File: src/rtl/rv_iommu_mem_rd_arb.sv
`default_nettype none
// ============================================================================
// Module   : rv_iommu_mem_rd_arb
// Brief    : Round-robin arbiter sharing one AXI-style read port among the
//            IOMMU read requesters, one outstanding burst at a time.
// Revision : 1.0 - initial release
// ============================================================================
module rv_iommu_mem_rd_arb #(
    parameter int N_REQ      = 4,
    parameter int ADDR_WIDTH = 64,
    parameter int DATA_WIDTH = 64,
    parameter int IDW        = (N_REQ > 1) ? $clog2(N_REQ) : 1
) (
    input  logic                        clk_i,
    input  logic                        rst_ni,

    input  logic [N_REQ-1:0]            req_valid_i,
    output logic [N_REQ-1:0]            req_ready_o,
    input  logic [N_REQ*ADDR_WIDTH-1:0] req_addr_i,
    input  logic [N_REQ*8-1:0]          req_len_i,

    output logic [N_REQ-1:0]            rsp_valid_o,
    input  logic [N_REQ-1:0]            rsp_ready_i,
    output logic [DATA_WIDTH-1:0]       rsp_data_o,
    output logic                        rsp_last_o,
    output logic                        rsp_err_o,

    output logic                        ar_valid_o,
    input  logic                        ar_ready_i,
    output logic [ADDR_WIDTH-1:0]       ar_addr_o,
    output logic [7:0]                  ar_len_o,
    output logic [IDW-1:0]              ar_id_o,

    input  logic                        r_valid_i,
    output logic                        r_ready_o,
    input  logic [DATA_WIDTH-1:0]       r_data_i,
    input  logic [1:0]                  r_resp_i,
    input  logic                        r_last_i,
    input  logic [IDW-1:0]              r_id_i,

    output logic                        busy_o
);

    localparam int C_PW  = (N_REQ > 1) ? $clog2(N_REQ) : 1;
    localparam int C_PW1 = C_PW + 1;

    typedef enum logic [1:0] {
        ST_IDLE = 2'd0,
        ST_ADDR = 2'd1,
        ST_DATA = 2'd2
    } state_t;

    state_t                r_state;
    logic [C_PW-1:0]       r_rr_ptr;
    logic [C_PW-1:0]       r_owner;
    logic [ADDR_WIDTH-1:0] r_addr;
    logic [7:0]            r_len;

    logic                  w_idle;
    logic                  w_in_data;
    logic                  w_found;
    logic [C_PW-1:0]       w_winner;
    logic [C_PW-1:0]       w_idx;
    logic [C_PW1-1:0]      w_sum;
    logic [ADDR_WIDTH-1:0] w_win_addr;
    logic [7:0]            w_win_len;
    logic [C_PW-1:0]       w_next_ptr;
    logic                  w_unused_resp0;

    assign w_idle         = (r_state == ST_IDLE);
    assign w_in_data      = (r_state == ST_DATA);
    assign w_unused_resp0 = r_resp_i[0];

    // Walk downward so the lowest rotated offset (closest to rr_ptr) wins.
    always_comb begin
        w_found  = 1'b0;
        w_winner = '0;
        w_sum    = '0;
        w_idx    = '0;
        for (int i = N_REQ - 1; i >= 0; i--) begin
            w_sum = {1'b0, r_rr_ptr} + C_PW1'(i);
            if (w_sum >= C_PW1'(N_REQ)) begin
                w_sum = w_sum - C_PW1'(N_REQ);
            end
            w_idx = w_sum[C_PW-1:0];
            if (req_valid_i[w_idx]) begin
                w_found  = 1'b1;
                w_winner = w_idx;
            end
        end
    end

    always_comb begin
        w_win_addr = '0;
        w_win_len  = '0;
        for (int k = 0; k < N_REQ; k++) begin
            if (w_winner == C_PW'(k)) begin
                w_win_addr = req_addr_i[k*ADDR_WIDTH +: ADDR_WIDTH];
                w_win_len  = req_len_i[k*8 +: 8];
            end
        end
    end

    assign w_next_ptr = (r_owner == C_PW'(N_REQ - 1)) ? '0 : r_owner + 1'b1;

    // Grant is gated by rst_ni so nothing is acknowledged while reset is held.
    always_comb begin
        req_ready_o = '0;
        rsp_valid_o = '0;
        for (int k = 0; k < N_REQ; k++) begin
            req_ready_o[k] = rst_ni & w_idle & w_found & (w_winner == C_PW'(k));
            rsp_valid_o[k] = w_in_data & r_valid_i & (r_owner == C_PW'(k));
        end
    end

    assign r_ready_o  = w_in_data & rsp_ready_i[r_owner];
    assign rsp_data_o = w_in_data ? r_data_i : '0;
    assign rsp_last_o = w_in_data & r_last_i;
    assign rsp_err_o  = w_in_data & (r_resp_i[1] | (r_id_i != IDW'(r_owner)));

    assign ar_valid_o = (r_state == ST_ADDR);
    assign ar_addr_o  = r_addr;
    assign ar_len_o   = r_len;
    assign ar_id_o    = IDW'(r_owner);
    assign busy_o     = ~w_idle;

    always_ff @(posedge clk_i or negedge rst_ni) begin
        if (!rst_ni) begin
            r_state  <= ST_IDLE;
            r_rr_ptr <= '0;
            r_owner  <= '0;
            r_addr   <= '0;
            r_len    <= '0;
        end else begin
            case (r_state)
                ST_IDLE: begin
                    if (w_found) begin
                        r_addr  <= w_win_addr;
                        r_len   <= w_win_len;
                        r_owner <= w_winner;
                        r_state <= ST_ADDR;
                    end
                end
                ST_ADDR: begin
                    if (ar_ready_i) begin
                        r_state <= ST_DATA;
                    end
                end
                ST_DATA: begin
                    if (r_valid_i && r_ready_o && r_last_i) begin
                        r_state  <= ST_IDLE;
                        r_rr_ptr <= w_next_ptr;
                    end
                end
                default: r_state <= ST_IDLE;
            endcase
        end
    end

endmodule
`default_nettype wire

File: config.mk
export PLATFORM = asap7
export DESIGN_NAME = rv_iommu_mem_rd_arb
export DESIGN_NICKNAME = d
export VERILOG_FILES = /design/src/rtl/rv_iommu_mem_rd_arb.sv
export SDC_FILE = /design/constraint.sdc
export NUM_CORES = 1
export LEC_CHECK = 0
export BUFFER_PORTS_ARGS = -buffer_cell BUFx4_ASAP7_75t_R
export CORE_AREA = 1 1 17 17.2
export CORNER = TC
export CTS_BUF_LIST = BUFx8_ASAP7_75t_R
export DETAILED_ROUTE_END_ITERATION = 10
export DIE_AREA = 0 0 18 18.2
export PLACE_DENSITY_LB_ADDON = 0.15
export SYNTH_ARGS = -nofsm -noshare
export SYNTH_HDL_FRONTEND = slang
export SYNTH_SLANG_ARGS = --single-unit
File: constraint.sdc
# times in ps, capacitances in fF
create_clock -name clk_i -period 500 [get_ports clk_i]
set_clock_uncertainty 10 [all_clocks]
set_input_delay 25 -clock clk_i [delete_from_list [all_inputs] [get_ports clk_i]]
set_output_delay 25 -clock clk_i [all_outputs]
set_load 5 [all_outputs]
# Yosys cells after proc, flatten, opt, wreduce, memory -nomap -nowiden
# Index checks and enable logic that the tools add are counted.
[totals]
elab_cells = 94
latch_bits = 0
ff_bits = 78
mem_bits_ro = 0
memories = 0
inputBits = 369
ramBits = 0
[classes]
n_addsub = 8
div = 0
bitwise = 16
n_eq_ne = 12
muxes = 36
order_cmp = 9
n_reduce_logical = 8
mul = 0
shift = 0
[op_table]
columns = ["op", "n"]
rows = [
  ["64-bit two-way mux", 5],
  ["8-bit two-way mux", 4],
  ["2-bit two-way mux", 12],
  ["2-bit by 3-bit less-than comparator with 1-bit output, second input constant", 5],
  ["1-bit bitwise AND", 14],
  ["1-bit binary-select mux with 2-bit select", 5],
  ["2-bit == test, second input constant", 5],
  ["3-bit >= comparator, second input constant", 3],
  ["1-bit two-way mux", 9],
  ["2-bit by 1-bit subtractor with 2-bit output, second input constant", 4],
  ["2-bit by 2-bit adder with 3-bit output, second input constant", 2],
  ["2-bit by 1-bit == test with 1-bit output, second input constant", 3],
  ["2-bit zero test", 3],
  ["2-bit by 1-bit != test with 1-bit output, second input constant", 3],
  ["2-bit one-hot mux with 3 select lines", 1],
  ["2-bit AND reduction", 2],
  ["2-bit by 1-bit adder with 3-bit output, second input constant", 1],
  ["2-bit by 3-bit >= comparator with 1-bit output, second input constant", 1],
  ["3-bit AND reduction", 1],
  ["2-bit by 1-bit adder with 2-bit output, second input constant", 1],
  ["1-bit logical AND", 2],
  ["2-bit != test", 1],
  ["1-bit NOT", 1],
  ["1-bit OR", 1],
]

# Depth between registers and ports, before layout
# Gate-level depths: netlist (run 1).
[depth]
ltp_word = 14
depth_mapped = 8
mapped_depth_nobuf = 5

# Least setup slack after synthesis (run 1)
# Ideal clock, no wire load.
[synth_path]
path_kind = "register to register"
from = "reg r_rr_ptr[1]"
to = "reg r_addr[54], in the netlist ar_addr_o[54]"
t_arrival_ps = 269.8
synth_period_minus_slack_ps = 298.8
stages_incl_launch_ff = 8
setup_ps = 19.0
setup_slack_ps = 201.2
cell_sequence = "DFFASRHQNx1 -> BUFx6f -> INVx1 -> AO21x1 -> AOI221x1 -> BUFx3 -> AND3x1 -> OA31x2"
[synth_between]
elab_chain_len = 14
word_cells_on_any_way = 40
classes_between = "7 x add/sub; 4 x order compare; 3 x eq/ne; 24 x mux; 2 x reduce/logical"
[synth_lines]
columns = ["item", "line", "text"]
rows = [
  ["start, declared", "54", "logic [C_PW-1:0] r_rr_ptr;"],
  ["start signal, assigned", "152", "r_rr_ptr <= w_next_ptr;"],
  ["2-bit by 2-bit adder with 3-bit output", "81", "w_sum = {1'b0, r_rr_ptr} + C_PW1'(i);"],
  ["3-bit >= comparator or 2-bit by 1-bit subtractor with 2-bit output (tied branches)", "82, 83", ""],
  ["2-bit two-way mux", "82", "if (w_sum >= C_PW1'(N_REQ)) begin"],
  ["1-bit binary-select mux with 2-bit select", "86", "if (req_valid_i[w_idx]) begin"],
  ["1-bit two-way mux (implied by the code)", "86", ""],
  ["2-bit two-way mux (4 in series)", "86", ""],
  ["2-bit zero test", "97", "if (w_winner == C_PW'(k)) begin"],
  ["64-bit two-way mux (4 in series)", "97", ""],
  ["end signal, assigned", "138", "r_addr <= w_win_addr;"],
  ["end, declared", "56", "logic [ADDR_WIDTH-1:0] r_addr;"],
]
# Several ways; a longest one is shown, not always the timed one. The select of a mux whose other input is x is not followed.
# A chain may end at the register's enable or synchronous reset.

# Worst setup path in the final report (run 1)
[layout_path]
from = "reg r_state[1]"
to = "reg r_addr[14], in the netlist ar_addr_o[14]"
[layout_between]
elab_chain_len = 2
[layout_lines]
columns = ["item", "line", "text"]
rows = [
  ["start, declared", "53", "state_t r_state;"],
  ["start signal, assigned", "129", "r_state <= ST_IDLE;"],
  ["start signal, assigned", "141", "r_state <= ST_ADDR;"],
  ["start signal, assigned", "146", "r_state <= ST_DATA;"],
  ["2-bit zero test", "135", "case (r_state)"],
  ["2-bit AND reduction (no source line)", "--", ""],
]
# No other way between the ends.

==> results.md, run 1 <==
- Status: finished, violations left
- Failing checks: slew limit
- Sequential-to-total area share from yosys stat: 30.3%
- Largest net degree at the start of global routing: 147
- Power Density: 12700 mW/mm^2
- H-Tree Depth: 3
- Global-route usage over all layers: 13.3%
- RSZ-0062 raised after global routing: false
- Clock latency on the worst-skew pair: 55 ps
- Commonest cells after routing, fill and taps aside: BUFx4 (518), AND3x1 (214), INVx1 (88), DFFASRHQNx1 (78), TIEHIx1 (78)
- Rows: approximately 60
- Die X: 18 um
- CP Class: reg -> reg
- Setup TNS: 0 ps
- Syn Inst Count: 744
- Crit. End Element: register
- Max IR drop VDD: around 0.0052 V
- Total CTS buffers: 9
- Seq cells post-synth: 78
- Post-Syn Area: 97.6 um^2
- Tmin final: roughly 410 ps
- DRT Wirelength: 3720 um
- CP Launch Type: register
- Synth warn: 1
- Worst-Margin Slew: 362 ps
- Clock root buffer: BUFx8
- DRT antenna net count: 0
- CTS tree: built
- Fmax: 2470 MHz
- Detailed Routing Iterations Pass 1: 4
- Die Span Y: 18.2 um
- Req. time, crit path: 527 ps
- Setup Fix Bufs, Post-CTS: 0
- Via density: 7.12
- Share of layout cells above drive strength 1: 50.7%
- DRC violation count after routing: 0
- GRT overflow: 0
- Tcrit/Tclk final: 81.1%
- Largest fanout on the critical path: 146
- Final Hold Fails: 0
- First-pass GRT wire length: 5420 um
- Post-layout util: 61.3%
- DR iter-0 viols: between 200 and 300
- CTS sink cnt: 78
- Top cell type's share of synthesized area: 30.3%
- Ant. Diodes: 0
- Initial core utilization: around 38%
- Nets: 1659
- HP Class: in -> reg
- Largest cells by area after synthesis: DFFASRHQNx1 (30%), AND3x1 (19%), OA31x2 (16%)
- Area leader, netlist: DFFASRHQNx1
- Mean Syn Cell Area: around 0.13 um^2
- Area growth syn-to-layout: 59.4%
- Post-DP HPWL: 2900 um
- Max-slew headroom: -13.2%
- Port-buffer cells: 518
- Die area: 328 um^2
- Wire per inst: 2.63 um
- Gpl congestion: between 0.6 and 0.7
- Setup Viol. Count Final: 0
- Longest Clk Path Bufs: 2
- Total Power: 1980 uW
- Max-cap viol count: 0
- Commonest non-fill, non-tap cell in the layout: BUFx4
- Core outline area: approximately 250 um^2
- Distinct cells, synth: 25
- IO Count: 520
- Pleak: 0.128 uW
- Fin. max-slew vios: 58
- Flop2flop setup slack: about 95 ps
- Vias in the first global route: 9559
- Worst path arrival time: between 400 and 500 ps
- Worst-path clk slew: 18 ps
- Vias: 10100
[final timing paths]
| kind | from | to | cells past startpoint |
|---|---|---|---|
| hold reg to reg | ar_addr_o[7]$_DFFE_PN0P_ | ar_addr_o[7]$_DFFE_PN0P_ | 2 |
| max in group asynchronous | rst_ni | ar_addr_o[46]$_DFFE_PN0P_ | 3 |
| setup reg to reg | r_state[1]$_DFFE_PN0P_ | ar_addr_o[14]$_DFFE_PN0P_ | 5 |
| min in group asynchronous | rst_ni | r_rr_ptr[0]$_DFFE_PN0P_ | 3 |
| hold / removal | req_addr_i[199] | ar_addr_o[7]$_DFFE_PN0P_ | 3 |
| setup / recovery | r_state[1]$_DFFE_PN0P_ | ar_addr_o[14]$_DFFE_PN0P_ | 5 |
[registers in the layout (all words and copies together), names as in the netlist]
| name | cells |
|---|---|
| ar_len_o | 8 |
| r_rr_ptr | 2 |
| ar_id_o | 2 |
| r_state | 2 |
| ar_addr_o | 64 |
[critical path: stages (launching register included)]
cell	delay [ps]
DFFASRHQNx1	76
NAND2x1	30
AO21x2	24
BUFx10	36
AO221x1	69
OA31x2	29
[synthesized netlist by cell type]
library cell,n
OA211x2,4
AOI221x1,1
AND2x2,20
OR3x1,2
AO22x1,2
AO21x1,11
XOR2x2,1
OA31x2,72
XNOR2x2,2
OA21x2,4
BUFx3,8
BUFx2,69
AND3x1,214
NOR2x1,4
DFFASRHQNx1,78
INVx1,88
OR4x1,1
TIEHIx1,1
AND4x1,5
BUFx6f,1
AO32x1,1
AOI21x1,2
OAI21x1,4
AO221x1,73
NAND2x1,76
[logic make-up after synthesis]
logic type,Yosys count,share of synthesized area (%)
DFF,78,30.3
and+or+nand+nor,322,29.0
buffers and inverters,166,9.97
other,1,0.0448
AOI/OAI and AO/OA,174,30.2
xor gates and xnor gates,3,0.493
[timing repair]
item	in CTS	in global routing
resized for setup	0	0
hold endpoints to repair	21	1
hold buffers	3	1
[layout make-up]
class | count | area (um^2)
clock buffers | 11 | 1.92
clock inverters | 5 | 0.408
fillers | 1360 | 98.2
inverters | 88 | 3.86
multi-input cells | 499 | 58.3
flip-flops and latches | 78 | 29.6
well taps | 118 | 3.44
tie cells | 78 | 3.41
repair buffers | 536 | 54.7
[layer usage]
layer	vias to the layer above	global-route usage [%]	routed length, um
M7	-	0	0
M5	0	8.44	411
M3	961	20.5	1370
M1	3712	-	-
M6	0	0	0
M2	5062	28.2	1210
M4	327	9.85	728
[stage by stage]
step	instances	setup slack, ps	area [um^2]	hold WS (ps)
final	1413	94.7	156	3.46
after floorplan	821	201	101	-6.16
after global routing	1413	82.4	156	0.564
after global placement	1393	115	153	30.3
after CTS	1412	99.5	155	1.54
after detailed placement	1393	109	153	30.6
[report_power, final]
group	switching [uW]	internal, uW
combinational	733	675
clock	72.4	79.0
sequential	80.6	341
total	886	1090
Note: power is estimated with default switching activity, not from simulation.
==> inputs of run 2 (changes only) <==
--- a/config.mk
+++ b/config.mk
@@ -5,12 +5,13 @@
 export SDC_FILE = /design/constraint.sdc
 export NUM_CORES = 1
 export LEC_CHECK = 0
+export ABC_AREA = 1
 export BUFFER_PORTS_ARGS = -buffer_cell BUFx4_ASAP7_75t_R
-export CORE_AREA = 1 1 17 17.2
+export CORE_AREA = 1 1 16.9 17.1
 export CORNER = TC
 export CTS_BUF_LIST = BUFx8_ASAP7_75t_R
 export DETAILED_ROUTE_END_ITERATION = 10
-export DIE_AREA = 0 0 18 18.2
+export DIE_AREA = 0 0 17.9 18.1
 export PLACE_DENSITY_LB_ADDON = 0.15
 export SYNTH_ARGS = -nofsm -noshare
 export SYNTH_HDL_FRONTEND = slang
==> constraint.sdc (replaced) <==
# times in ps, capacitances in fF
create_clock -name clk_i -period 390 [get_ports clk_i]
set_clock_uncertainty 10 [all_clocks]
set_input_delay 19.5 -clock clk_i [delete_from_list [all_inputs] [get_ports clk_i]]
set_output_delay 19.5 -clock clk_i [all_outputs]
set_load 5 [all_outputs]
==> results.md, run 2 <==
- First-pass GRT wire length: 6480 um (was 5420 um)
- Min setup slack post-route: -90.1 ps (was 94.7 ps)
- Ant. Diodes: 0 (unchanged)
- Global-route usage over all layers: 16.0% (was 13.3%)
- Port-buffer cells: 518 (unchanged)
- GRT overflow: 0 (unchanged)
- Share of layout cells above drive strength 1: 52.5% (was 50.7%)
- Main synth FF type: DFFASRHQNx1 (unchanged)
- IO Count: 520 (unchanged)
- HP Class: in -> reg (unchanged)
- Max-slew headroom: 39.4% (was -13.2%)
- Longest Clk Path Bufs: 2 (unchanged)
- Status: finished, violations left (unchanged)
- Most frequent cell after synthesis: INVx1 (was AND3x1)
- Sequential-to-total area share from yosys stat: 24.8% (was 30.3%)
- Largest fanout on the critical path: 50 (was 146)
- Tcrit/Tclk final: 123% (was 81.1%)
- Die Span Y: 18.1 um (was 18.2 um)
- Top cell type's share of synthesized area: 24.8% (was 30.3%)
- Total CTS buffers: 9 (unchanged)
- Fin. max-slew vios: 0 (was 58)
- Seq cells post-synth: 78 (unchanged)
- Post-Syn Area: 119 um^2 (was 97.6 um^2)
- Worst-path clk slew: 20 ps (was 18 ps)
- CTS sink cnt: 78 (unchanged)
- Syn Inst Count: 1109 (was 744)
- Max-cap viol count: 0 (unchanged)
- Rows: 59 (unchanged)
- Via density: 6.28 (was 7.12)
- CP Class: reg -> reg (unchanged)
- Vias in the first global route: 11900 (was 9559)
- Synth warn: 1 (unchanged)
- DRC violation count after routing: 0 (unchanged)
- CP Launch Type: register (unchanged)
- Fmax: 2080 MHz (was 2470 MHz)
- Clock root buffer: BUFx8 (unchanged)
- Wire per inst: 2.21 um (was 2.63 um)
- DRT Wirelength: 4480 um (was 3720 um)
- H-Tree Depth: 3 (unchanged)
- Area leader, netlist: DFFASRHQNx1 (unchanged)
- Area growth syn-to-layout: 72.8% (was 59.4%)
- Crit. End Element: register (unchanged)
- Layout Cells excl Fill: 2025 (was 1413)
- Largest net degree at the start of global routing: 68 (was 147)
- Fillers: 1124 (was 1360)
- Die X: 17.9 um (was 18 um)
- Placed instance count: 1800 (was 1393)
- Gpl congestion: 0.612 (was 0.627)
- Worst path arrival time: 507 ps (was 433 ps)
- Setup Viol. Count Final: 74 (was 0)
- Die area: 324 um^2 (was 328 um^2)
- DRT antenna net count: 0 (unchanged)
- RSZ-0062 raised after global routing: true (was false)
- DR iter-0 viols: 148 (was 291)
- Number of flip-flops in the largest register: 64 (unchanged)
- Worst-Margin Slew: 194 ps (was 362 ps)
- Commonest cells after routing, fill and taps aside: BUFx4 (514), INVx1 (284), AOI21x1 (155), BUFx2 (133), NOR2x1 (114) (was BUFx4 (518), AND3x1 (214), INVx1 (88), DFFASRHQNx1 (78), TIEHIx1 (78))
- Largest cells by area after synthesis: DFFASRHQNx1 (25%), NOR2x1 (15%), AOI21x1 (15%) (was DFFASRHQNx1 (30%), AND3x1 (19%), OA31x2 (16%))
- M3 wire len: 2020 um (was 1370 um)
- Detailed Routing Iterations Pass 1: 4 (unchanged)
- Failing checks: setup timing (was slew limit)
- Core outline area: 252 um^2 (was 254 um^2)
- Distinct cells, synth: 27 (was 25)
- Commonest non-fill, non-tap cell in the layout: BUFx4 (unchanged)
- Mean Syn Cell Area: 0.108 um^2 (was 0.131 um^2)
- Design Area, Final: 206 um^2 (was 156 um^2)
- Nets: 2271 (was 1659)
- Vias: 12700 (was 10100)
- M4 routed WL: 757 um (was 728 um)
- Synth async-reset ratio: 100% (unchanged)
- Post-DP HPWL: 3200 um (was 2900 um)
- Initial core utilization: 47.4% (was 38.5%)
- Most instantiated cells after synthesis: INVx1 (289), NOR2x1 (210), AOI21x1 (155), AND2x2 (84), DFFASRHQNx1 (78) (was AND3x1 (214), INVx1 (88), DFFASRHQNx1 (78), NAND2x1 (76), AO221x1 (73))
- Req. time, crit path: 417 ps (was 527 ps)
- M2 Wirelength: 1360 um (was 1210 um)
- Placed instance area: 178 um^2 (was 153 um^2)
- CTS tree: built (unchanged)
- Tmin final: 480 ps (was 405 ps)
- Final Hold Fails: 0 (unchanged)
- Clock latency on the worst-skew pair: 56 ps (was 55 ps)
==> run 2: cell type report <==
class	count	area, um^2	share of cell area [%]
Timing Repair Buffer	768	78.0	37.8
Multi-Input combinational cell	676	76.7	37.2
Sequential cell	78	29.6	14.3
Inverter	291	13.0	6.28
Tap cell	118	3.44	1.67
Tie cell	78	3.41	1.65
Clock buffer	10	1.75	0.848
Clock inverter	6	0.452	0.219
==> run 2: metal layers <==
layer	part of all wire (%)	vias up	GRT usage, %
M4	17	353	8.37
M5	7.8	0	6.94
M3	45	1152	30.1
M1	-	4810	-
M7	0	-	0
M6	0	0	0
M2	30	6409	33.8
==> run 2: worst paths after layout <==
path                                             end                      start  slack, ps  depth (start not counted)
max                          ar_len_o[4]$_DFFE_PN0P_    r_rr_ptr[0]$_DFFE_PN0P_        -90                         12
min                        ar_addr_o[41]$_DFFE_PN0P_            req_addr_i[233]        0.5                          5
max reg2reg                  ar_len_o[4]$_DFFE_PN0P_    r_rr_ptr[0]$_DFFE_PN0P_        -90                         12
min reg2reg                ar_addr_o[35]$_DFFE_PN0P_  ar_addr_o[35]$_DFFE_PN0P_         60                          2
max in group asynchronous    ar_len_o[4]$_DFFE_PN0P_                     rst_ni        306                          2
min in group asynchronous  ar_addr_o[33]$_DFFE_PN0P_                     rst_ni         11                          2
==> run 2: per-stage QoR <==
| stage | setup TNS [ps] | utilization [%] | hold slack (ps) | setup slack, ps |
|---|---|---|---|---|
| after floorplan | 0 | - | -11.7 | 9.56 |
| after global placement | -299 | 70.6 | 37.8 | -7.84 |
| after detailed placement | -649 | 70.6 | 37.8 | -17.7 |
| after CTS | -1152 | 79.5 | 0.00397 | -34.8 |
| after global routing | -4235 | 81.8 | -0.0136 | -95.3 |
| final | -3172 | 81.8 | 0.529 | -90.1 |
==> run 2: worst max-delay path, stage by stage (launching register included) <==
cell and delay (ps):
DFFASRHQNx1 70, BUFx6f 29, XOR2x2 46, OAI21x1 16, NAND2x1 26, OAI21x1 23, NAND2x2 26, BUFx6f 23
NAND3x2 14, BUFx24 38, NOR2x1 35, NOR3x1 27, AOI21x1 14
==> run 2: timing repair <==
action,4_1_cts,5_1_grt
pin swaps,109,67
gates resized for setup,134,71
setup buffers,34,34
gates cloned,13,2
setup endpoints to repair,75,76
endpoints found under the hold margin,110,0
hold buffers,133,0
==> run 2: logic make-up after synthesis <==
logic type                after synthesis  synth area share [%]
DFF                                    78                  24.8
xor gates and xnor gates                4                 0.537
other                                   1                0.0366
AOI/OAI and AO/OA                     178                  17.3
buffers and inverters                 354                  16.0
and+or+nand+nor                       494                  41.4
Power of run 2 is not shown: default switching activity piles up to over one toggle a cycle in this logic, so the estimate is an artifact.
==> inputs of run 3 (changes only) <==
--- a/config.mk
+++ b/config.mk
@@ -7,11 +7,11 @@
 export LEC_CHECK = 0
 export ABC_AREA = 1
 export BUFFER_PORTS_ARGS = -buffer_cell BUFx4_ASAP7_75t_R
-export CORE_AREA = 1 1 16.9 17.1
+export CORE_AREA = 1 1 16.8 17
 export CORNER = TC
 export CTS_BUF_LIST = BUFx8_ASAP7_75t_R
 export DETAILED_ROUTE_END_ITERATION = 10
-export DIE_AREA = 0 0 17.9 18.1
+export DIE_AREA = 0 0 17.8 18
 export PLACE_DENSITY_LB_ADDON = 0.15
 export SYNTH_ARGS = -nofsm -noshare
 export SYNTH_HDL_FRONTEND = slang
==> constraint.sdc (replaced) <==
# times in ps, capacitances in fF
create_clock -name clk_i -period 610 [get_ports clk_i]
set_clock_uncertainty 10 [all_clocks]
set_input_delay 30.5 -clock clk_i [delete_from_list [all_inputs] [get_ports clk_i]]
set_output_delay 30.5 -clock clk_i [all_outputs]
set_load 2 [all_outputs]
==> results.md, run 3 (same netlist as run 2, synthesis figures left out) <==
- CTS tree: built (unchanged)
- DRT antenna net count: 0 (unchanged)
- Final Hold Fails: 0 (unchanged)
- Nets: 2113 (was 2271)
- CP Launch Type: register (unchanged)
- Area taken by multi-input logic gates: 70.7 um^2 (was 76.7 um^2)
- FF/Latch Area: 29.6 um^2 (unchanged)
- HP Class: in -> reg (unchanged)
- Fin. max-slew vios: 0 (unchanged)
- M4 routed WL: 698 um (was 757 um)
- M3 wire len: 1600 um (was 2020 um)
- H-Tree Depth: 3 (unchanged)
- Post-DP HPWL: 3170 um (was 3200 um)
- Max-cap viol count: 0 (unchanged)
- First-pass GRT wire length: 5820 um (was 6480 um)
- DRC violation count after routing: 0 (unchanged)
- Gpl congestion: 0.615 (was 0.612)
- Die X: 17.8 um (was 17.9 um)
- Max-slew headroom: 36.1% (was 39.4%)
- Setup TNS: 0 ps (was -3172 ps)
- Largest fanout on the critical path: 23 (was 50)
- Die area: 320 um^2 (was 324 um^2)
- Detailed Routing Iterations Pass 1: 4 (unchanged)
- Largest net degree at the start of global routing: 83 (was 68)
- CP Class: reg -> out (was reg -> reg)
- Longest Clk Path Bufs: 2 (unchanged)
- Fmax: 1810 MHz
- Initial core utilization: 48.3% (was 47.4%)
- M2 Wirelength: 1230 um (was 1360 um)
- Flop2flop setup slack: 83 ps (was -90 ps)
- Clock root buffer: BUFx8 (unchanged)
- Setup Fix Bufs, Post-CTS: 0 (was 34)
- Hold Buf Count CTS: 75 (was 133)
- Slowest stage cell, crit path: DFFASRHQNx1 (unchanged)
- Crit. End Element: output pin (was register)
- Number of flip-flops in the largest register: 64 (unchanged)
- Post-CTS resize count: 0 (was 134)
- Tcrit/Tclk final: between 90% and 100%
- Die Span Y: 18 um (was 18.1 um)
- Ant. Diodes: 0 (unchanged)
- Vias in the first global route: 11000 (was 11900)
- Commonest non-fill, non-tap cell in the layout: BUFx4 (unchanged)
- Clock latency on the worst-skew pair: 54 ps (was 56 ps)
- Worst path max stage delay: 118 ps (was 70 ps)
- Core outline area: 247 um^2 (was 252 um^2)
- Area growth syn-to-layout: 52.4% (was 72.8%)
- Tmin final: roughly 550 ps
- Req. time, crit path: 570 ps (was 417 ps)
- GRT overflow: 0 (unchanged)
- Vias: 11500 (was 12700)
- Worst-path clk slew: 15 ps (was 20 ps)
- Total CTS buffers: 9 (unchanged)
- DRT Wirelength: 3880 um (was 4480 um)
- Largest delay share family, worst path: buffers and inverters (was simple AND/OR/NAND/NOR gates)
- Setup Viol. Count Final: 0 (was 74)
- Wire per inst: 2.08 um (was 2.21 um)
- Critical path, cell by cell: INVx2, NAND2x1, AOI21x1, NOR2x1, INVx1, AOI21x1, NAND2x2, NAND3x2, INVx2, AND3x1, BUFx4 (was BUFx6f, XOR2x2, OAI21x1, NAND2x1, OAI21x1, NAND2x2, BUFx6f, NAND3x2, BUFx24, NOR2x1, NOR3x1, AOI21x1)
- Commonest cells after routing, fill and taps aside: BUFx4 (518), INVx1 (289), NOR2x1 (210), AOI21x1 (155), AND2x2 (84) (was BUFx4 (514), INVx1 (284), AOI21x1 (155), BUFx2 (133), NOR2x1 (114))
- Via density: 6.17 (was 6.28)
- Global-route usage over all layers: 14.5% (was 16.0%)
- CTS sink cnt: 78 (unchanged)
- Rows: 58 (was 59)
- CP bufs+invs: 4 (was 3)
- IO Count: 520 (unchanged)
- Status: finished, final reports clean (was finished, violations left)
- Fillers: 1355 (was 1124)
- RSZ-0062 raised after global routing: false (was true)
- Port-buffer cells: 518 (unchanged)
- Worst-Margin Slew: 204 ps (was 194 ps)
- Share of layout cells above drive strength 1: 42.0% (was 52.5%)
- DR iter-0 viols: 235 (was 148)
- Worst path arrival time: 513 ps (was 507 ps)
==> run 3: cell types whose count changed in the layout (fill, tap and decap cells not counted), moves of 2 or more <==
cell	delta
NAND2x2	-7
BUFx12f	-15
BUFx4	+4
NOR2x2	-96
NOR2x1	+96
NAND2x1	+7
INVx5	-3
BUFx6f	-27
INVx4	-2
BUFx3	-56
INVx1	+5
BUFx2	-58
BUFx10	-3
==> run 3: worst paths after layout <==
kind,cells past startpoint,end,from
worst max-delay path,11,req_ready_o[1],r_rr_ptr[0]$_DFFE_PN0P_
worst min-delay path,3,ar_addr_o[12]$_DFFE_PN0P_,req_addr_i[12]
worst max register to register,12,ar_addr_o[20]$_DFFE_PN0P_,r_rr_ptr[0]$_DFFE_PN0P_
worst min register to register,2,ar_addr_o[18]$_DFFE_PN0P_,ar_addr_o[18]$_DFFE_PN0P_
max in group asynchronous,4,ar_id_o[0]$_DFFE_PN0P_,rst_ni
min in group asynchronous,3,ar_addr_o[50]$_DFFE_PN0P_,rst_ni
==> run 3: per-stage QoR <==
| stage | util, % | std cells | setup WS [ps] | hold WS, ps | instance area, um^2 |
|---|---|---|---|---|---|
| 6_report | 73.7 | 1864 | 56.7 | 2.22 | 182 |
| 5_1_grt | 73.7 | 1864 | 37.7 | 0.262 | 182 |
| 4_1_cts | 73.7 | 1864 | 52.3 | 0.909 | 182 |
| 3_5_place_dp | 70.6 | 1774 | 94.7 | 36.5 | 174 |
| 3_3_place_gp | 70.6 | 1774 | 105 | 35.5 | 174 |
| 2_1_floorplan | - | 1186 | 231 | -0.663 | 123 |
==> run 3: cell type report <==
class	instances	area share (%)
inverter	291	7.02
sequential	78	16.2
timing repair buffer	610	33.0
tie	78	1.87
multi-input combinational	676	38.8
clock buffer	10	0.961
tap	116	1.86
clock inverter	5	0.176
==> run 3: per-layer routing <==
layer  track usage [%]  part of all wire, %
M2                30.2                   32
M6                   0                    0
M4                9.33                   18
M3                25.5                   41
M5                7.36                  9.2
M7                   0                    0
==> run 3: worst reg2reg max path, stage delays in order (launching register included) <==
cell,delay (ps)
DFFASRHQNx1,118
INVx2,50
NAND2x1,23
AOI21x1,25
NOR2x1,26
INVx1,19
AOI21x1,19
NAND2x2,31
NAND3x2,17
INVx2,56
BUFx6f,75
AOI21x1,24
AOI21x1,16
Power of run 3 is left out for the same reason.
